This run uses the IHP SG13G2 PDK with a modified .lib file. The gates' delay, capacitance and power values were changed, so the results differ from those of the original IHP SG13G2. The other PDK files (.lef, .gds, wire RC) are unchanged.

**src/rtl/program_loader.sv**
```systemverilog
// Boot-time program loader: receives a framed byte stream (length, bytes, checksum),
// writes it into program memory, optionally reads it back, then launches the computer.
//
//  state  | meaning
//  -------+------------------------------------------------------------
//  IDLE   | waiting for load_req (or one latched during FIN/ERROR)
//  LEN    | accept length byte (0 means 256)
//  DATA   | accept next program byte
//  WRITE  | drive CS/WE/data_oe for WE_CYCLES clocks
//  CHK    | accept checksum byte and test it
//  VREAD  | read back every byte, READ_LAT clocks each
//  START  | raise turn_ON
//  PULSE  | one-cycle trigger
//  FIN    | done=1, busy=0
//  ERROR  | error code held, busy=0, turn_ON=0
module program_loader #(
   parameter int WE_CYCLES = 2,
   parameter int READ_LAT  = 1,
   parameter bit VERIFY    = 1'b1,
   parameter int TIMEOUT   = 1000
) (
   input  logic       clk,
   input  logic       master_reset_n,
   input  logic       load_req,
   input  logic [7:0] in_data,
   input  logic       in_valid,
   output logic       in_ready,
   output logic [7:0] Address,
   output logic [7:0] data_out,
   output logic       data_oe,
   input  logic [7:0] data_in,
   output logic       CS,
   output logic       WE,
   output logic       OE,
   output logic       turn_ON,
   output logic       trigger,
   output logic       busy,
   output logic       done,
   output logic [1:0] error
);

   localparam int TW = (TIMEOUT < 2) ? 1 : $clog2(TIMEOUT + 1);

   typedef enum logic [3:0] {
      S_IDLE, S_LEN, S_DATA, S_WRITE, S_CHK, S_VREAD, S_START, S_PULSE, S_FIN, S_ERROR
   } state_t;

   state_t        state_q, state_d;
   logic [8:0]    addr_q, addr_d;
   logic [8:0]    n_q, n_d;
   logic [7:0]    wsum_q, wsum_d;
   logic [7:0]    vsum_q, vsum_d;
   logic [2:0]    ph_q, ph_d;
   logic [TW-1:0] to_q, to_d;
   logic [7:0]    aout_q, aout_d;
   logic [7:0]    dout_q, dout_d;
   logic          ton_q, ton_d;
   logic          busy_q, busy_d;
   logic          done_q, done_d;
   logic [1:0]    err_q, err_d;
   logic          pend_q, pend_d;
   logic          accept, timed_out;

   assign in_ready = (state_q == S_LEN) || (state_q == S_DATA) || (state_q == S_CHK);
   assign accept   = in_ready && in_valid;
   assign WE       = (state_q == S_WRITE);
   assign data_oe  = (state_q == S_WRITE);
   assign OE       = (state_q == S_VREAD);
   assign CS       = WE || OE;
   assign trigger  = (state_q == S_PULSE);
   assign Address  = aout_q;
   assign data_out = dout_q;
   assign turn_ON  = ton_q;
   assign busy     = busy_q;
   assign done     = done_q;
   assign error    = err_q;

   always_comb begin
      state_d   = state_q;
      addr_d    = addr_q;
      n_d       = n_q;
      wsum_d    = wsum_q;
      vsum_d    = vsum_q;
      ph_d      = ph_q;
      to_d      = to_q;
      aout_d    = aout_q;
      dout_d    = dout_q;
      ton_d     = ton_q;
      busy_d    = busy_q;
      done_d    = done_q;
      err_d     = err_q;
      pend_d    = pend_q;
      timed_out = 1'b0;

      // Idle-wait counter only runs while the loader is asking for a byte.
      if (in_ready) begin
         if (accept) begin
            to_d = '0;
         end else if (TIMEOUT != 0) begin
            if (to_q == TW'(TIMEOUT - 1)) timed_out = 1'b1;
            else                          to_d = to_q + 1'b1;
         end
      end

      case (state_q)
         S_IDLE: begin
            if (load_req || pend_q) begin
               state_d = S_LEN;
               pend_d  = 1'b0;
               ton_d   = 1'b0;
               done_d  = 1'b0;
               err_d   = 2'b00;
               busy_d  = 1'b1;
               wsum_d  = '0;
               addr_d  = '0;
               to_d    = '0;
            end
         end
         S_LEN: begin
            if (accept) begin
               n_d     = (in_data == 8'd0) ? 9'd256 : {1'b0, in_data};
               state_d = S_DATA;
            end
         end
         S_DATA: begin
            if (accept) begin
               dout_d  = in_data;
               aout_d  = addr_q[7:0];
               wsum_d  = wsum_q + in_data;
               ph_d    = '0;
               state_d = S_WRITE;
            end
         end
         S_WRITE: begin
            if (ph_q == 3'(WE_CYCLES - 1)) begin
               ph_d    = '0;
               addr_d  = addr_q + 9'd1;
               state_d = (addr_d == n_q) ? S_CHK : S_DATA;
            end else begin
               ph_d = ph_q + 3'd1;
            end
         end
         S_CHK: begin
            if (accept) begin
               if (8'(wsum_q + in_data) != 8'd0) begin
                  state_d = S_ERROR;
                  err_d   = 2'b01;
               end else if (VERIFY) begin
                  state_d = S_VREAD;
                  addr_d  = '0;
                  aout_d  = '0;
                  vsum_d  = '0;
                  ph_d    = '0;
               end else begin
                  state_d = S_START;
               end
            end
         end
         S_VREAD: begin
            if (ph_q == 3'(READ_LAT - 1)) begin
               ph_d   = '0;
               vsum_d = vsum_q + data_in;
               addr_d = addr_q + 9'd1;
               aout_d = addr_d[7:0];
               if (addr_d == n_q) begin
                  if (vsum_d != wsum_q) begin
                     state_d = S_ERROR;
                     err_d   = 2'b10;
                  end else begin
                     state_d = S_START;
                  end
               end
            end else begin
               ph_d = ph_q + 3'd1;
            end
         end
         S_START: begin
            ton_d   = 1'b1;
            state_d = S_PULSE;
         end
         S_PULSE: begin
            done_d  = 1'b1;
            busy_d  = 1'b0;
            state_d = S_FIN;
         end
         S_FIN, S_ERROR: begin
            pend_d  = load_req;
            state_d = S_IDLE;
         end
         default: state_d = S_IDLE;
      endcase

      if (timed_out && !accept) begin
         state_d = S_ERROR;
         err_d   = 2'b11;
      end
      if (state_d == S_ERROR && state_q != S_ERROR) begin
         busy_d = 1'b0;
         ton_d  = 1'b0;
      end
   end

   always_ff @(posedge clk or negedge master_reset_n) begin
      if (!master_reset_n) begin
         state_q <= S_IDLE;
         addr_q  <= '0;
         n_q     <= '0;
         wsum_q  <= '0;
         vsum_q  <= '0;
         ph_q    <= '0;
         to_q    <= '0;
         aout_q  <= '0;
         dout_q  <= '0;
         ton_q   <= 1'b0;
         busy_q  <= 1'b0;
         done_q  <= 1'b0;
         err_q   <= 2'b00;
         pend_q  <= 1'b0;
      end else begin
         state_q <= state_d;
         addr_q  <= addr_d;
         n_q     <= n_d;
         wsum_q  <= wsum_d;
         vsum_q  <= vsum_d;
         ph_q    <= ph_d;
         to_q    <= to_d;
         aout_q  <= aout_d;
         dout_q  <= dout_d;
         ton_q   <= ton_d;
         busy_q  <= busy_d;
         done_q  <= done_d;
         err_q   <= err_d;
         pend_q  <= pend_d;
      end
   end

endmodule

```
**config.mk**
```make
export PLATFORM = ihp-sg13g2
export DESIGN_NAME = program_loader
export DESIGN_NICKNAME = d
export VERILOG_FILES = /design/src/rtl/program_loader.sv
export SDC_FILE = /design/constraint.sdc
export NUM_CORES = 1
export LEC_CHECK = 0
export BUFFER_PORTS_ARGS = -buffer_cell sg13g2_buf_1
export CAP_MARGIN = 20
export CORE_ASPECT_RATIO = 1.4
export CORE_MARGIN = 35
export CORE_UTILIZATION = 25
export CTS_CLUSTER_DIAMETER = 150
export DETAILED_ROUTE_END_ITERATION = 12
export LIB_FILES = /design/modified/sg13g2_stdcell_typ_1p20V_25C.lib
export MAX_ROUTING_LAYER = Metal4
export PLACE_DENSITY = 0.4
export RECOVER_POWER = 100
export SLEW_MARGIN = 20
export SYNTH_ARGS = -nofsm -noshare
export SYNTH_HDL_FRONTEND = slang
export SYNTH_SLANG_ARGS = --single-unit
```
**constraint.sdc**
```tcl
create_clock -name clk -period 3.12 [get_ports clk]
set_clock_uncertainty 0.05 [all_clocks]
set_input_delay 0.468 -clock clk [delete_from_list [all_inputs] [get_ports clk]]
set_output_delay 0.468 -clock clk [all_outputs]
set_load 0.05 [all_outputs]
```
**ihp-sg13g2_excerpts/config.mk**
```make
# From ihp-sg13g2/config.mk (excerpt)
# The design's config.mk overrides what is set with ?=.
export DONT_USE_CELLS += \
sg13g2_lgcp_1 \
sg13g2_sighold \
sg13g2_slgcp_1 \
sg13g2_dfrbp_2
export MIN_ROUTING_LAYER    ?= Metal2
export MAX_ROUTING_LAYER    ?= Metal5
```
**ihp-sg13g2_excerpts/tech.lef**
```lef
# From ihp-sg13g2/lef/sg13g2_tech.lef (excerpt)
LAYER Metal2
  TYPE ROUTING ;
  DIRECTION VERTICAL ;
  PITCH 0.48 ;
  WIDTH 0.20 ;
END Metal2
LAYER Metal3
  TYPE ROUTING ;
  DIRECTION HORIZONTAL ;
  PITCH 0.42 ;
  WIDTH 0.20 ;
END Metal3
LAYER Metal4
  TYPE ROUTING ;
  DIRECTION VERTICAL ;
  PITCH 0.48 ;
  WIDTH 0.20 ;
END Metal4
LAYER Metal5
  TYPE ROUTING ;
  DIRECTION HORIZONTAL ;
  PITCH 0.42 ;
  WIDTH 0.20 ;
END Metal5
# From ihp-sg13g2/lef/sg13g2_stdcell.lef (excerpt)
SITE CoreSite
  CLASS CORE ;
  SIZE 0.48 BY 3.78 ;
END CoreSite
```
**ihp-sg13g2_excerpts/setRC.tcl**
```tcl
# From ihp-sg13g2/setRC.tcl (excerpt)
# Resistance in kohm and capacitance in pF, per um of wire. Final timing uses extracted values instead.
set_layer_rc -layer Metal2 -resistance 2.53519E-03 -capacitance 1.69121E-04
set_layer_rc -layer Metal3 -resistance 1.54329E-03 -capacitance 1.82832E-04
set_layer_rc -layer Metal4 -resistance 6.31424E-04 -capacitance 1.66454E-04
set_layer_rc -layer Metal5 -resistance 6.84051E-04 -capacitance 8.57431E-05
set_wire_rc -signal -resistance 2.07259E-03 -capacitance 1.73072E-04
set_wire_rc -clock -resistance 2.48603E-03 -capacitance 1.44812E-04
```
**ihp-sg13g2_excerpts/modified/cells.lib**
```liberty
/* Modified .lib (not the original IHP SG13G2 values) */
/* Excerpt of the modified library that the flow read. Cells: for some kinds of gate, the type with
   the most total area after synthesis of the first run. It also covers part of the worst setup path
   after layout of the first run. Some of that path's arcs have their delay table, with only the
   index points near the path's slews and loads. Of an arc's conditions, only those that set its
   delay on the path are kept. Further tables are examples, with their first few index points only.
   Everything else is left out. */
/* /design/modified/sg13g2_stdcell_typ_1p20V_25C.lib (modified) */
library (sg13g2_stdcell_typ_1p20V_25C) {
  delay_model : table_lookup;
  capacitive_load_unit (1,pf);
  leakage_power_unit : "1pW";
  time_unit : "1ns";
  voltage_unit : "1V";
  input_threshold_pct_fall : 50;
  input_threshold_pct_rise : 50;
  nom_voltage : 1.2;
  output_threshold_pct_fall : 50;
  output_threshold_pct_rise : 50;
  slew_lower_threshold_pct_fall : 20;
  slew_lower_threshold_pct_rise : 20;
  slew_upper_threshold_pct_fall : 80;
  slew_upper_threshold_pct_rise : 80;
  power_lut_template (POWER_7x7ds1) {
    variable_1 : input_transition_time;
    variable_2 : total_output_net_capacitance;
  }
  lu_table_template (TIMING_DELAY_7x7ds1) {
    variable_1 : input_net_transition;
    variable_2 : total_output_net_capacitance;
  }
  power_lut_template (passive_POWER_7x1ds1) {
    variable_1 : input_transition_time;
  }
  cell (sg13g2_a21oi_1) {
    area : 9.072;
    cell_leakage_power : 320.536;
    pin (Y) {
      direction : "output";
      function : "!((A1*A2)+B1)";
      max_capacitance : 0.3;
    }
    pin (A1) {
      direction : "input";
      capacitance : 0.00415921;
      rise_capacitance : 0.00412057;
      fall_capacitance : 0.00419785;
    }
    pin (A2) {
      direction : "input";
      capacitance : 0.0042083;
      rise_capacitance : 0.00427223;
      fall_capacitance : 0.00414436;
    }
    pin (B1) {
      direction : "input";
      capacitance : 0.00397204;
      rise_capacitance : 0.00406934;
      fall_capacitance : 0.00387475;
    }
  }
  cell (sg13g2_a22oi_1) {
    area : 10.8486;
    pin (Y) {
      direction : "output";
      function : "!((A1*A2)+(B1*B2))";
      max_capacitance : 0.3;
      timing () {
        related_pin : "A1";
        timing_sense : negative_unate;
        timing_type : combinational;
        when : "(A2 * B1)";
        cell_fall (TIMING_DELAY_7x7ds1) {
          index_1 ("0.174, 0.3294");
          index_2 ("0.001, 0.0234, 0.039");
          values ( \
            "0.104184, 0.236649, 0.309925", \
            "0.135177, 0.301122, 0.38622" \
          );
        }
      }
    }
    pin (A1) {
      direction : "input";
      capacitance : 0.00428298;
      rise_capacitance : 0.00425119;
      fall_capacitance : 0.00431478;
    }
    pin (A2) {
      direction : "input";
      capacitance : 0.00427205;
      rise_capacitance : 0.00434294;
      fall_capacitance : 0.00420118;
    }
    pin (B1) {
      direction : "input";
      capacitance : 0.00419226;
      rise_capacitance : 0.00438157;
      fall_capacitance : 0.00400297;
    }
    pin (B2) {
      direction : "input";
      capacitance : 0.00416124;
      rise_capacitance : 0.00424873;
      fall_capacitance : 0.00407376;
    }
  }
  cell (sg13g2_and2_1) {
    area : 9.072;
    cell_leakage_power : 180.269;
    pin (X) {
      direction : "output";
      function : "(A*B)";
      max_capacitance : 0.3;
    }
    pin (A) {
      direction : "input";
      capacitance : 0.00355958;
      rise_capacitance : 0.00356212;
      fall_capacitance : 0.00355704;
    }
    pin (B) {
      direction : "input";
      capacitance : 0.00355057;
      rise_capacitance : 0.0036253;
      fall_capacitance : 0.00347584;
    }
  }
  cell (sg13g2_and3_1) {
    area : 12.7008;
    pin (X) {
      direction : "output";
      function : "(A*B*C)";
      max_capacitance : 0.3;
      timing () {
        related_pin : "C";
        timing_sense : positive_unate;
        timing_type : combinational;
        cell_fall (TIMING_DELAY_7x7ds1) {
          index_1 ("0.0966, 0.174");
          index_2 ("0.001, 0.0234, 0.039");
          values ( \
            "0.126966, 0.19706, 0.238945", \
            "0.157733, 0.229449, 0.271431" \
          );
        }
      }
    }
    pin (A) {
      direction : "input";
      capacitance : 0.00355001;
      rise_capacitance : 0.00354004;
      fall_capacitance : 0.00355996;
    }
    pin (B) {
      direction : "input";
      capacitance : 0.00352017;
      rise_capacitance : 0.00357914;
      fall_capacitance : 0.00346121;
    }
    pin (C) {
      direction : "input";
      capacitance : 0.00353147;
      rise_capacitance : 0.00360725;
      fall_capacitance : 0.00345569;
    }
  }
  cell (sg13g2_buf_1) {
    area : 7.2576;
    cell_leakage_power : 198.571;
    pin (X) {
      direction : "output";
      function : "A";
      max_capacitance : 0.3;
      timing () {
        related_pin : "A";
        timing_sense : positive_unate;
        timing_type : combinational;
        cell_rise (TIMING_DELAY_7x7ds1) {
          index_1 ("0.0966, 0.174, 0.3294");
          index_2 ("0.001, 0.0234, 0.039");
          values ( \
            "0.0763364, 0.13729, 0.177445", \
            "0.095485, 0.157117, 0.197196", \
            "0.122275, 0.186488, 0.226491" \
          );
        }
      }
    }
    pin (A) {
      direction : "input";
      capacitance : 0.00282924;
      rise_capacitance : 0.00286591;
      fall_capacitance : 0.00279256;
    }
  }
  cell (sg13g2_dfrbpq_1) {
    area : 48.9888;
    cell_leakage_power : 1199.71;
    pin (Q) {
      direction : "output";
      function : "IQ";
      max_capacitance : 0.3;
      timing () {
        related_pin : "CLK";
        timing_sense : non_unate;
        timing_type : rising_edge;
        cell_rise (TIMING_DELAY_7x7ds1) {
          index_1 ("0.0186, 0.0966");
          index_2 ("0.0648, 0.108");
          values ( \
            "0.303068, 0.410656", \
            "0.337181, 0.44484" \
          );
        }
      }
    }
    pin (CLK) {
      direction : "input";
      capacitance : 0.00376676;
      rise_capacitance : 0.00403832;
      fall_capacitance : 0.00344995;
      internal_power () {
        rise_power (passive_POWER_7x1ds1) {
          index_1 ("0.0186, 0.0966, 0.174");
          values ( \
            "0.0129248, 0.0124728, 0.0125037" \
          );
        }
      }
    }
    pin (D) {
      direction : "input";
      capacitance : 0.00193068;
      rise_capacitance : 0.00191696;
      fall_capacitance : 0.00194442;
    }
    pin (RESET_B) {
      direction : "input";
      capacitance : 0.00691786;
      rise_capacitance : 0.00693136;
      fall_capacitance : 0.0069066;
    }
    ff (IQ,IQN) {
      clear : "RESET_B'";
      clocked_on : "CLK";
      next_state : "D";
    }
  }
  cell (sg13g2_inv_1) {
    area : 5.4432;
    cell_leakage_power : 141.127;
    pin (Y) {
      direction : "output";
      function : "!(A)";
      max_capacitance : 0.3;
      timing () {
        related_pin : "A";
        timing_sense : negative_unate;
        timing_type : combinational;
        cell_rise (TIMING_DELAY_7x7ds1) {
          index_1 ("0.0186, 0.0966");
          index_2 ("0.001, 0.0234, 0.039");
          values ( \
            "0.0289962, 0.119705, 0.180673", \
            "0.0561651, 0.179604, 0.243002" \
          );
        }
      }
    }
    pin (A) {
      direction : "input";
      capacitance : 0.00329757;
      rise_capacitance : 0.00335708;
      fall_capacitance : 0.00323807;
    }
  }
  cell (sg13g2_mux2_1) {
    area : 18.144;
    cell_leakage_power : 357.192;
    pin (X) {
      direction : "output";
      function : "(!S*A0)+(S*A1)";
      max_capacitance : 0.3;
    }
    pin (A0) {
      direction : "input";
      capacitance : 0.00397619;
      rise_capacitance : 0.0040369;
      fall_capacitance : 0.00391545;
    }
    pin (A1) {
      direction : "input";
      capacitance : 0.00412499;
      rise_capacitance : 0.00418547;
      fall_capacitance : 0.00406452;
    }
    pin (S) {
      direction : "input";
      capacitance : 0.00722194;
      rise_capacitance : 0.00728812;
      fall_capacitance : 0.00715576;
    }
  }
  cell (sg13g2_mux2_2) {
    area : 19.9584;
    pin (X) {
      direction : "output";
      function : "(!S*A0)+(S*A1)";
      max_capacitance : 0.6;
      timing () {
        related_pin : "S";
        timing_sense : positive_unate;
        timing_type : combinational;
        when : "(!A0 * A1)";
        cell_fall (TIMING_DELAY_7x7ds1) {
          index_1 ("0.0966, 0.174");
          index_2 ("0.001, 0.0468, 0.078");
          values ( \
            "0.217053, 0.323343, 0.374691", \
            "0.249726, 0.357435, 0.408884" \
          );
        }
      }
    }
    pin (A0) {
      direction : "input";
      capacitance : 0.00396407;
      rise_capacitance : 0.00402052;
      fall_capacitance : 0.00390762;
    }
    pin (A1) {
      direction : "input";
      capacitance : 0.00411164;
      rise_capacitance : 0.00416828;
      fall_capacitance : 0.00405499;
    }
    pin (S) {
      direction : "input";
      capacitance : 0.00721032;
      rise_capacitance : 0.0072767;
      fall_capacitance : 0.00714392;
    }
  }
  cell (sg13g2_nand2_1) {
    area : 7.2576;
    cell_leakage_power : 147.055;
    pin (Y) {
      direction : "output";
      function : "!(A*B)";
      max_capacitance : 0.3;
      internal_power () {
        related_pin : "B";
        rise_power (POWER_7x7ds1) {
          index_1 ("0.0186, 0.0966, 0.174");
          index_2 ("0.001, 0.0234, 0.039");
          values ( \
            "0.00314577, 0.0033837, 0.00334389", \
            "0.00289975, 0.00316417, 0.00317255", \
            "0.00308737, 0.00306472, 0.00312456" \
          );
        }
      }
    }
    pin (A) {
      direction : "input";
      capacitance : 0.00294365;
      rise_capacitance : 0.00298619;
      fall_capacitance : 0.0029011;
    }
    pin (B) {
      direction : "input";
      capacitance : 0.00303768;
      rise_capacitance : 0.00315795;
      fall_capacitance : 0.0029174;
    }
  }
  cell (sg13g2_nand2_2) {
    area : 10.8864;
    pin (Y) {
      direction : "output";
      function : "!(A*B)";
      max_capacitance : 0.6;
      timing () {
        related_pin : "B";
        timing_sense : negative_unate;
        timing_type : combinational;
        cell_fall (TIMING_DELAY_7x7ds1) {
          index_1 ("0.174, 0.3294");
          index_2 ("0.001, 0.0468, 0.078");
          values ( \
            "0.119527, 0.340878, 0.459606", \
            "0.14777, 0.428417, 0.561396" \
          );
        }
      }
    }
    pin (A) {
      direction : "input";
      capacitance : 0.00570345;
      rise_capacitance : 0.0057979;
      fall_capacitance : 0.00560901;
    }
    pin (B) {
      direction : "input";
      capacitance : 0.00582739;
      rise_capacitance : 0.00607136;
      fall_capacitance : 0.00558343;
    }
  }
  cell (sg13g2_nor2_1) {
    area : 7.2576;
    cell_leakage_power : 119.41;
    pin (Y) {
      direction : "output";
      function : "!(A+B)";
      max_capacitance : 0.3;
      timing () {
        related_pin : "A";
        timing_sense : negative_unate;
        timing_type : combinational;
        cell_rise (TIMING_DELAY_7x7ds1) {
          index_1 ("0.0186, 0.0966");
          index_2 ("0.001, 0.0234");
          values ( \
            "0.0419479, 0.172917", \
            "0.0656106, 0.20404" \
          );
        }
      }
    }
    pin (A) {
      direction : "input";
      capacitance : 0.0035576;
      rise_capacitance : 0.00352425;
      fall_capacitance : 0.00359094;
    }
    pin (B) {
      direction : "input";
      capacitance : 0.0034153;
      rise_capacitance : 0.00350154;
      fall_capacitance : 0.00332905;
    }
  }
  cell (sg13g2_o21ai_1) {
    area : 9.072;
    cell_leakage_power : 240.616;
    pin (Y) {
      direction : "output";
      function : "!((A1+A2)*B1)";
      max_capacitance : 0.3;
      timing () {
        related_pin : "A2";
        timing_sense : negative_unate;
        timing_type : combinational;
        cell_rise (TIMING_DELAY_7x7ds1) {
          index_1 ("0.0186, 0.0966");
          index_2 ("0.001, 0.0234");
          values ( \
            "0.0736896, 0.272619", \
            "0.110751, 0.31751" \
          );
        }
      }
      internal_power () {
        related_pin : "B1";
        rise_power (POWER_7x7ds1) {
          index_1 ("0.0186, 0.0966, 0.174");
          index_2 ("0.001, 0.0234, 0.039");
          values ( \
            "0.0022785, 0.00296946, 0.0029592", \
            "0.00207216, 0.00265191, 0.00270434", \
            "0.00227165, 0.00245729, 0.00264074" \
          );
        }
      }
    }
    pin (A1) {
      direction : "input";
      capacitance : 0.00441673;
      rise_capacitance : 0.00453808;
      fall_capacitance : 0.00429539;
    }
    pin (A2) {
      direction : "input";
      capacitance : 0.00437619;
      rise_capacitance : 0.00462108;
      fall_capacitance : 0.00413129;
    }
    pin (B1) {
      direction : "input";
      capacitance : 0.00420462;
      rise_capacitance : 0.0043225;
      fall_capacitance : 0.00408673;
    }
  }
  cell (sg13g2_or2_1) {
    area : 9.072;
    cell_leakage_power : 150.512;
    pin (X) {
      direction : "output";
      function : "(A+B)";
      max_capacitance : 0.3;
    }
    pin (A) {
      direction : "input";
      capacitance : 0.002765;
      rise_capacitance : 0.00275442;
      fall_capacitance : 0.00277557;
    }
    pin (B) {
      direction : "input";
      capacitance : 0.00257277;
      rise_capacitance : 0.00263084;
      fall_capacitance : 0.0025147;
    }
  }
  cell (sg13g2_or4_1) {
    area : 14.5152;
    pin (X) {
      direction : "output";
      function : "(A+B+C+D)";
      max_capacitance : 0.3;
      timing () {
        related_pin : "C";
        timing_sense : positive_unate;
        timing_type : combinational;
        cell_fall (TIMING_DELAY_7x7ds1) {
          index_1 ("0.0186, 0.0966");
          index_2 ("0.001, 0.0234");
          values ( \
            "0.241045, 0.366672", \
            "0.278204, 0.404757" \
          );
        }
      }
    }
    pin (A) {
      direction : "input";
      capacitance : 0.00289839;
      rise_capacitance : 0.00291314;
      fall_capacitance : 0.00288364;
    }
    pin (B) {
      direction : "input";
      capacitance : 0.00279681;
      rise_capacitance : 0.00283612;
      fall_capacitance : 0.00275751;
    }
    pin (C) {
      direction : "input";
      capacitance : 0.00276012;
      rise_capacitance : 0.00281721;
      fall_capacitance : 0.00270303;
    }
    pin (D) {
      direction : "input";
      capacitance : 0.00266816;
      rise_capacitance : 0.00278496;
      fall_capacitance : 0.00255137;
    }
  }
  cell (sg13g2_xnor2_1) {
    area : 14.5152;
    cell_leakage_power : 336.947;
    pin (Y) {
      direction : "output";
      function : "!(A^B)";
      max_capacitance : 0.3;
      timing () {
        related_pin : "A";
        timing_sense : non_unate;
        timing_type : combinational;
        cell_rise (TIMING_DELAY_7x7ds1) {
          index_1 ("0.0186, 0.0966");
          index_2 ("0.001, 0.0234, 0.039");
          values ( \
            "0.0772425, 0.264709, 0.392413", \
            "0.116352, 0.310388, 0.438608" \
          );
        }
      }
    }
    pin (A) {
      direction : "input";
      capacitance : 0.0059591;
      rise_capacitance : 0.00599428;
      fall_capacitance : 0.00592392;
    }
    pin (B) {
      direction : "input";
      capacitance : 0.00539361;
      rise_capacitance : 0.00541619;
      fall_capacitance : 0.00537103;
    }
  }
}
```
Results with the modified .lib:
The excerpt's cells in the synthesized netlist of the first run
{"cell_type": "dfrbpq_1", "n": 73, "total_area_um2": 3576.2}
{"cell_type": "o21ai_1", "n": 69, "total_area_um2": 626.0}
{"cell_type": "nand2_1", "n": 68, "total_area_um2": 493.5}
{"cell_type": "nor2_1", "n": 63, "total_area_um2": 457.2}
{"cell_type": "xnor2_1", "n": 28, "total_area_um2": 406.4}
{"cell_type": "a21oi_1", "n": 36, "total_area_um2": 326.6}
{"cell_type": "mux2_1", "n": 15, "total_area_um2": 272.2}
{"cell_type": "a22oi_1", "n": 20, "total_area_um2": 217.0}
{"cell_type": "inv_1", "n": 32, "total_area_um2": 174.2}
{"cell_type": "buf_1", "n": 22, "total_area_um2": 159.7}
{"cell_type": "and2_1", "n": 16, "total_area_um2": 145.2}
{"cell_type": "or2_1", "n": 14, "total_area_um2": 127.0}
{"cell_type": "and3_1", "n": 6, "total_area_um2": 76.2}
{"cell_type": "or4_1", "n": 5, "total_area_um2": 72.6}
{"cell_type": "nand2_2", "n": 3, "total_area_um2": 32.7}
{"cell_type": "mux2_2", "n": 1, "total_area_um2": 20.0}
{"cell_type": "other types (19)", "n": 184, "total_area_um2": 2144.6}
{"cell_type": "all cells", "n": 655, "total_area_um2": 9327.1}

Cell delays on the worst setup path of the routed design of the first run
With extracted wires. A load is pins plus wire; the timer also models wire resistance, so a delay can differ from the table's value at that load.
{"block": "layout_launch", "path_kind": "flip-flop to flip-flop", "launch_clock_arrival_ns": 0.2998}
{"cell_type": "dfrbpq_1", "arc": "CLK->Q", "edge_in_out": "rise->rise", "input_wire_delay_ns": 0.0000, "input_transition_ns": 0.0268, "load_cap_pF": 0.0704, "arc_delay_ns": 0.3195}
{"cell_type": "nand2_2", "arc": "B->Y", "edge_in_out": "rise->fall", "input_wire_delay_ns": 0.0017, "input_transition_ns": 0.2597, "load_cap_pF": 0.0163, "arc_delay_ns": 0.2200}
{"cell_type": "and3_1", "arc": "C->X", "edge_in_out": "fall->fall", "input_wire_delay_ns": 0.0002, "input_transition_ns": 0.1440, "load_cap_pF": 0.0048, "arc_delay_ns": 0.1580}
{"cell_type": "o21ai_1", "arc": "A1->Y", "edge_in_out": "fall->rise", "input_wire_delay_ns": 0.0000, "input_transition_ns": 0.0360, "load_cap_pF": 0.0115, "arc_delay_ns": 0.1853}
{"cell_type": "a22oi_1", "arc": "A1->Y", "edge_in_out": "rise->fall", "input_wire_delay_ns": 0.0001, "input_transition_ns": 0.1928, "load_cap_pF": 0.0038, "arc_delay_ns": 0.1252}
{"cell_type": "or4_1", "arc": "C->X", "edge_in_out": "fall->fall", "input_wire_delay_ns": 0.0000, "input_transition_ns": 0.0844, "load_cap_pF": 0.0192, "arc_delay_ns": 0.3750}
{"cell_type": "mux2_2", "arc": "S->X", "edge_in_out": "fall->fall", "input_wire_delay_ns": 0.0002, "input_transition_ns": 0.1406, "load_cap_pF": 0.0147, "arc_delay_ns": 0.2676}
{"cell_type": "o21ai_1", "arc": "A2->Y", "edge_in_out": "fall->rise", "input_wire_delay_ns": 0.0004, "input_transition_ns": 0.0714, "load_cap_pF": 0.0037, "arc_delay_ns": 0.1236}
{"cell_type": "buf_1", "arc": "A->X", "edge_in_out": "rise->rise", "input_wire_delay_ns": 0.0000, "input_transition_ns": 0.1406, "load_cap_pF": 0.0323, "arc_delay_ns": 0.1713}
{"cell_type": "nand4_1", "arc": "C->Y", "edge_in_out": "rise->fall", "input_wire_delay_ns": 0.0003, "input_transition_ns": 0.1267, "load_cap_pF": 0.0034, "arc_delay_ns": 0.2220}
{"cell_type": "buf_1", "arc": "A->X", "edge_in_out": "fall->fall", "input_wire_delay_ns": 0.0000, "input_transition_ns": 0.2091, "load_cap_pF": 0.0131, "arc_delay_ns": 0.1318}
{"cell_type": "buf_1", "arc": "A->X", "edge_in_out": "fall->fall", "input_wire_delay_ns": 0.0002, "input_transition_ns": 0.0490, "load_cap_pF": 0.0405, "arc_delay_ns": 0.1462}
{"cell_type": "nand2_1", "arc": "B->Y", "edge_in_out": "fall->rise", "input_wire_delay_ns": 0.0010, "input_transition_ns": 0.1200, "load_cap_pF": 0.0052, "arc_delay_ns": 0.1228}
{"cell_type": "o21ai_1", "arc": "B1->Y", "edge_in_out": "rise->fall", "input_wire_delay_ns": 0.0000, "input_transition_ns": 0.0884, "load_cap_pF": 0.0038, "arc_delay_ns": 0.0798}
{"block": "layout_capture", "arrival_ns": 2.9521, "required_ns": 3.2544, "slack_ns": 0.3022}

Results with the modified .lib:
==> results of run 1 <==
==> cell families (layout without fill, tap and decap cells) <==
logic type | count (synthesis) | after routing | synth area share
flip-flops | 73 | 73 | 0.383
buffers and inverters | 76 | 167 | 0.0737
multiplexers | 16 | 16 | 0.0313
AO/OA/AOI/OAI | 151 | 151 | 0.162
AND/OR/NAND/NOR | 293 | 293 | 0.278
XOR/XNOR | 46 | 46 | 0.0716
==> state kept, by name (all words and copies together) (netlist names), 3 cells and up <==
| register | flops |
|---|---|
| n_q | 9 |
| addr_q | 9 |
| vsum_q | 8 |
| ph_q | 3 |
| data_out | 8 |
| Address | 8 |
| wsum_q | 8 |
| to_q | 10 |
| state_q | 4 |
==> final cells by class <==
| class | count | area [µm²] |
|---|---|---|
| Timing Repair Buffer | 110 | 798 |
| Sequential cell | 73 | 3580 |
| Fill cell | 2548 | 26000 |
| Multi-Input combinational cell | 506 | 5050 |
| Clock buffer | 17 | 749 |
| Clock inverter | 7 | 38.1 |
| Inverter | 33 | 180 |
==> power breakdown <==
part | internal, mW | switching [mW]
combinational | 0.762 | 1.03
sequential | 1.92 | 0.207
clock | 0.795 | 0.404
==> synth_stat cells (19+ instances only) <==
cell type,n,area share
a21o_1,21,0.029
a21oi_1,36,0.035
a22oi_1,20,0.023
buf_1,22,0.017
dfrbpq_1,73,0.38
inv_1,32,0.019
nand2_1,68,0.053
nand2b_1,19,0.018
nand3_1,26,0.025
nor2_1,63,0.049
nor2b_1,19,0.018
nor3_1,20,0.019
o21ai_1,69,0.067
xnor2_1,28,0.044
==> final timing paths <==
| check | startpoint | endpoint | slack, ns | cells past startpoint |
|---|---|---|---|---|
| max | wsum_q[2] | addr_q[2] | 0.30 | 13 |
| min | busy | busy | 0.24 | 2 |
| max reg2reg | wsum_q[2] | addr_q[2] | 0.30 | 13 |
| min reg2reg | busy | busy | 0.24 | 2 |
| max in group asynchronous | master_reset_n | wsum_q[0] | 1.99 | 3 |
| min in group asynchronous | master_reset_n | Address[2] | 0.41 | 1 |
==> worst reg2reg max path, delay by kind of cell (launching register included) <==
family	cells	stage delay [ns]
mux	1	0.27
buf+inv	3	0.45
simple gates	5	1.10
flops	1	0.32
compound gates	4	0.52
==> stage by stage <==
stage | hold slack [ns] | instances | total power, mW
after floorplan | 0.215 | 655 | 3.59
after global placement | 0.228 | 722 | 3.95
after detailed placement | 0.232 | 722 | 3.97
after CTS | 0.240 | 746 | 5.19
after global routing | 0.271 | 746 | 5.40
final | 0.239 | 746 | 5.13
==> layer usage <==
metal	GRT usage	share of wire	vias up
Metal5	-	0	-
Metal4	0	0.023	0
Metal3	0.0680	0.45	97
Metal2	0.104	0.53	2199
Metal1	-	-	2484
==> results.md, run 1 <==
* Status: complete, but fails checks
* Violated checks: fanout limit
* Worst vdd ir at 6720 µV
* Vert. Die Dim at 299 µm
* Worst path arrival time at 2.95 ns
* Min cycle time layout at 2.82 ns
* Ys flop type: dfrbpq_1
* Vias in the first global route at 4879
* Seq cells post-synth at 73
* Clock Path Buffers at 2
* Syn Area/Cell at 14.2 µm²
* Rel. slew slack at 0.822
* Overall routing resource usage at 0.0583
* N_diodes at 0
* # port buffers at 46
* Fin Setup TNS at 0 ns
* Clk pin slew, worst setup/hold paths at 0.03 ns
* DRT iter0 DRCs at 201
* Die Wd at 233 µm
* Kind of critical path: flop to flop
* CTS resizes at 0
* H-tree levels at 4
* Crit path max fanout at 8
* Most frequent cells in the layout: buf_1, dfrbpq_1, o21ai_1, nand2_1, nor2_1
* Placed Instance Area at 9620 µm²
* Share of layout cells above drive strength 1 at 0.0308
* Worst setup SP type: flop
* Critical Path Sink Type: flop
* DP Worst Slack at 0.0448 ns
* DR WL Metal4 at 510 µm
* Area Overhead vs Synth at 11.4%
* Post-CTS Setup Bufs at 0
* Metal3 wire len at 9770 µm
* Final setup viols at 0
* Crit-path cells: nand2_2, and3_1, o21ai_1, a22oi_1, or4_1, mux2_2, o21ai_1, buf_1, nand4_1, buf_1, buf_1, nand2_1, o21ai_1
* Root buffer cell: buf_8
* Initial antenna violation count at 0
* Core Area at 36400 µm²
* Post-DRT Antenna Nets at 0
* Layout Utilization at 0.286
* HP Class: flop to flop
* Starting Density at 0.256
* Max stage delay on crit path at 0.38 ns
* Nets at 761
* Via density at 6.41
* Max Cap Violations at 0
* GRT overflow at 0
* WL/cell at 29.4 µm
* Pleak at 3570 nW
* Final setup margin at 0.302 ns
* Vias at 4780
* Unrepaired setup endpoints after global routing: no
* CTS tree: built
* WP buf/inv at 3
* Wl on Metal2 at 11600 µm
* Commonest non-fill, non-tap cell in the layout: buf_1
* Post-Route WL at 21900 µm
* DR DRC count at 0
* Worst-skew pair later-pin latency at 0.30 ns
* Max-fanout violation count at 1
* Syn Nets at 675
* Synth unique cells at 35
* Iteration count of the initial detailed-routing pass at 5
* GP Congestion at 0.598
* Family with the most delay on the worst path: simple AND/OR/NAND/NOR gates
* Fmax at 355 MHz
* Post-route cell area at 10400 µm²
* Final Hold Fails at 0
* Slew Limit Fails at 0
* Top-Level Pins at 47
* Die footprint at 69600 µm²
* Power Density at 493 nW/µm²
* Clk sink count at 73
* Yosys warning total at 1
* Slew @ Worst Pin at 0.447 ns
* Pin count of the biggest net entering global routing at 17
* Cells after Synth at 655
* First-pass GRT wire length at 33800 µm
* DP Wirelength at 17800 µm
* Final period utilization at 0.903
* Mapped Area at 9330 µm²
* CP required at 3.25 ns
* Seq/Total Area, Yosys at 0.383
* Num CTS Buffers at 17
* Worst path slowest cell: or4_1
* Well Taps at 0
* Row cnt at 59
* Post-CTS Hold Fix Bufs at 0
Note: power is estimated with default switching activity, not from simulation.
==> inputs of run 2 (changes only) <==
Settings changed: PLACE_DENSITY 0.4 to 0.52.
Results with the modified .lib:
==> results.md, run 2 (synthesis gave the netlist of run 1 again) <==
* DP Wirelength at 16600 µm
* Post-DRT Antenna Nets at 0
* Core Area at 36400 µm²
* Clock Path Buffers at 2
* Int Power at 3.48 mW
* DR DRC count at 0
* Top flop regs: to_q (10), addr_q (9), n_q (9)
* Die footprint at 69600 µm²
* Final setup viols at 0
* DR WL Metal4 at 632 µm
* Top-Level Pins at 47
* Vias in the first global route at 4765
* Commonest non-fill, non-tap cell in the layout: buf_1
* Row cnt at 59
* Iteration count of the initial detailed-routing pass at 4
* Worst vdd ir at 5070 µV
* Crit path max fanout at 8
* Critical path origin: in_data[6]
* Register bank with the most flops: to_q
* Worst path arrival time at 2.96 ns
* Fmax at 353 MHz
* Pleak at 3580 nW
* Area Overhead vs Synth at 11.2%
* DRT iter0 DRCs at 235
* Metal3 wire len at 8240 µm
* Status: complete, but fails checks
* Initial antenna violation count at 0
* Clk sink count at 73
* Min cycle time layout at 2.83 ns
* Violated checks: fanout limit
* Wl on Metal2 at 11900 µm
* WL/cell at 28.0 µm
* P_sw at 1.63 mW
* Overall routing resource usage at 0.0557
* Worst-skew pair later-pin latency at 0.31 ns
* GRT overflow at 0
* Post-CTS Setup Bufs at 0
* Max-fanout violation count at 1
* Vert. Die Dim at 299 µm
* Post-Route WL at 20800 µm
* # port buffers at 46
* Critical Path Sink Type: flop
* CP required at 3.25 ns
* Power Density at 493 nW/µm²
* Via density at 6.18
* Fin Setup TNS at 0 ns
* Worst setup SP type: input port
* Clk pin slew, worst setup/hold paths at 0.03 ns
* Kind of critical path: input port to flop
* Clk pwr share at 0.235
* Slew Limit Fails at 0
* Logic pwr share at 0.346
* Crit path to: addr_q[6]
* Die Wd at 233 µm
* First-pass GRT wire length at 32300 µm
* Final Hold Fails at 0
* Well Taps at 0
* Max Cap Violations at 0
* Reg2Reg Setup Slack at 0.30 ns
* Largest register FFs at 10
* Worst reg2reg path depth at 11
* N_diodes at 0
* Sequential Power Share at 0.419
* Num CTS Buffers at 17
* Unrepaired setup endpoints after global routing: no
* Final period utilization at 0.907
* Pin count of the biggest net entering global routing at 17
* CTS tree: built
* Vias at 4595
* Share of layout cells above drive strength 1 at 0.0296
* Starting Density at 0.256
* H-tree levels at 4
* Most frequent cells in the layout: buf_1, dfrbpq_1, nand2_1, o21ai_1, nor2_1
* Switching Share at 0.318
* Critical R2R Capture: addr_q[6]
* GP Congestion at 0.593
* Root buffer cell: buf_8
* Hold slack final at 0.239 ns
* Worst r2r src: wsum_q[6]
* CTS resizes at 0
* Slew @ Worst Pin at 0.460 ns
* Post-CTS Hold Fix Bufs at 0
* Rel. slew slack at 0.816
* HP Class: flop to flop
* Nets at 758
==> run 2: cell count changes in the layout (fill, tap and decap cells not counted) <==
cell / delta
buf_1: -4
buf_2: +1
mux2_1: +1
mux2_2: -1
nand2_1: +1
nand2_2: -1
==> run 2: stage by stage <==
stage,utilization,power [mW],instances,setup slack [ns],cell area [µm²]
6_report,0.285,5.11,743,0.291,10400
5_1_grt,0.285,5.38,743,0.0771,10400
4_1_cts,0.286,5.17,743,0.342,10400
3_5_place_dp,0.264,3.96,719,0.0549,9610
3_3_place_gp,0.264,3.95,719,0.0490,9610
2_1_floorplan,-,3.59,655,0.419,9330
==> run 2: power by group through the flow <==
stage | Sequential [mW] | Clock (mW) | Combinational, mW
after global routing | 2.17 | 1.27 | 1.94
after global placement | 2.16 | 0 | 1.80
final | 2.14 | 1.20 | 1.77
after CTS | 2.15 | 1.22 | 1.80
after detailed placement | 2.16 | 0 | 1.80
after floorplan | 2.20 | 0 | 1.39
==> run 2: layer usage <==
metal   up-vias  part of all wire  global-route usage
Metal5        -                 0                   -
Metal4        0             0.030                   0
Metal3       86              0.40              0.0583
Metal2     2041              0.57               0.108
Metal1     2468                 -                   -
==> run 2: cell type report <==
class                           instances  area [µm²]
Clock buffer                           17         749
Multi-Input combinational cell        506        5050
Timing Repair Buffer                  107         778
Fill cell                            2525       26000
Sequential cell                        73        3580
Clock inverter                          7        38.1
Inverter                               33         180
==> run 2: worst min-delay path by stage <==
stage	slack (ns)	cells past startpoint	from	end
6_report	0.24	2	ph_q[1]	ph_q[1]
5_1_grt	0.26	2	busy	busy
4_1_cts	0.24	2	ph_q[1]	ph_q[1]
3_5_place_dp	0.23	2	busy	busy
3_3_place_gp	0.23	2	ph_q[1]	ph_q[1]
2_1_floorplan	0.22	2	ph_q[1]	ph_q[1]
==> run 2: critical path, cell delays in order <==
cell	delay, ns
buf_1	0.15
nand2_1	0.27
nand2_1	0.16
a21oi_1	0.10
or2_1	0.17
or4_1	0.32
mux2_1	0.27
o21ai_1	0.21
nand4_1	0.40
buf_1	0.23
nand2_1	0.13
o21ai_1	0.09
==> inputs of run 3 (changes only) <==
Settings changed: CORE_UTILIZATION 25 to 50, PLACE_DENSITY 0.52 to 0.82.
Results with the modified .lib:
==> results.md, run 3 (synthesis gave the netlist of run 1 again) <==
* Status: complete, but fails checks
* Final setup viols at 0
* Clk pin slew, worst setup/hold paths at 0.03 ns
* Vias in the first global route at 4713
* Power Density at 494 nW/µm²
* Iteration count of the initial detailed-routing pass at 4
* DR WL Metal4 at 1690 µm
* Post-Route WL at 19800 µm
* Nets at 752
* Initial antenna violation count at 0
* Critical Path Sink Type: flop
* Pin count of the biggest net entering global routing at 17
* Metal3 wire len at 7700 µm
* Hold slack final at 0.241 ns
* GRT overflow at 0
* Clk sink count at 73
* Root buffer cell: buf_8
* Top flop regs: to_q (10), addr_q (9), n_q (9)
* Post-CTS Setup Bufs at 0
* Commonest non-fill, non-tap cell in the layout: buf_1
* Worst-skew pair later-pin latency at 0.30 ns
* CTS tree: built
* Wl on Metal2 at 10400 µm
* Share of layout cells above drive strength 1 at 0.0326
* CP required at 3.25 ns
* Pleak at 1180 nW
* Clock Path Buffers at 2
* Well Taps at 0
* GP Congestion at 0.658
* Register bank with the most flops: to_q
* Largest register FFs at 10
* Most frequent cells in the layout: buf_1, dfrbpq_1, o21ai_1, nand2_1, nor2_1
* Worst path arrival time at 2.99 ns
* Top-Level Pins at 47
* Slew @ Worst Pin at 0.527 ns
* Via density at 6.85
* DP Wirelength at 15800 µm
* Crit path max fanout at 7
* # port buffers at 46
* Unrepaired setup endpoints after global routing: no
* Vias at 5051
* WL/cell at 26.9 µm
* Area Overhead vs Synth at 10.8%
* Max Cap Violations at 0
* Fmax at 350 MHz
* Starting Density at 0.510
* CTS resizes at 0
* H-tree levels at 4
* DR DRC count at 0
* HP Class: flop to flop
* Overall routing resource usage at 0.0846
* Die Wd at 185 µm
* Critical path origin: addr_q[1]
* Final Hold Fails at 0
* Uppermost layer routed: Metal4
* Worst hold start: busy
* Kind of critical path: flop to flop
* Final period utilization at 0.915
* Die footprint at 42900 µm²
* DRT iter0 DRCs at 480
* Post-CTS Hold Fix Bufs at 0
* First-pass GRT wire length at 30800 µm
* Post-DRT Antenna Nets at 0
* Core Area at 18300 µm²
* Num CTS Buffers at 17
* Violated checks: fanout limit
* Fin Setup TNS at 0 ns
* Vert. Die Dim at 232 µm
* Min cycle time layout at 2.85 ns
* Max-fanout violation count at 1
* Worst r2r src: addr_q[1]
* Rel. slew slack at 0.790
* Row cnt at 42
* N_diodes at 0
* Slew Limit Fails at 0
* Worst vdd ir at 6090 µV
* Worst setup SP type: flop
run 3: routing by layer:
layer   up-vias  GRT usage
Metal5        -          -
Metal3      287     0.0850
Metal2     2306      0.165
Metal4        0    0.00382
Metal1     2458          -
run 3: cell type report:
cell class / instances / area (µm²)
fillers: 1016 / 7950
multi-input cells: 506 / 5050
flip-flops and latches: 73 / 3580
clock buffers: 17 / 749
repair buffers: 101 / 742
inverters: 33 / 180
clock inverters: 7 / 38.1
run 3: critical path, stage by stage, from the launching register on:
cell and delay [ns]:
dfrbpq_1 0.19, buf_1 0.16, nand4_1 0.36, nor3_1 0.28, or3_1 0.20, nand4_1 0.24, a221oi_1 0.24, nor2b_1 0.28
inv_1 0.13, o21ai_1 0.19, nand3_1 0.27, a22oi_1 0.14
run 3: worst paths after layout:
check                             endpoint  slack (ns)  cells after the start
min in group asynchronous        addr_q[3]        0.39                      1
worst max register to register    error[0]        0.27                     11
worst max-delay path              error[0]        0.27                     11
worst min register to register        busy        0.24                      2
max in group asynchronous       state_q[0]        1.88                      4
worst min-delay path                  busy        0.24                      2
run 3: through the flow:
step	worst slack, ns	area, µm²	std cells	utilization	power, mW
global route	0.0106	10300	737	0.565	5.34
detailed placement	0.0151	9550	711	0.522	3.92
CTS	0.243	10300	735	0.565	5.12
finish	0.265	10300	737	0.565	5.11
global placement	0.165	9550	711	0.522	3.85
floorplan	0.419	9330	655	-	3.59
run 3: report_power, final:
| part | internal (mW) | switching (mW) |
|---|---|---|
| clock | 0.795 | 0.392 |
| sequential | 1.92 | 0.217 |
| combinational | 0.761 | 1.02 |
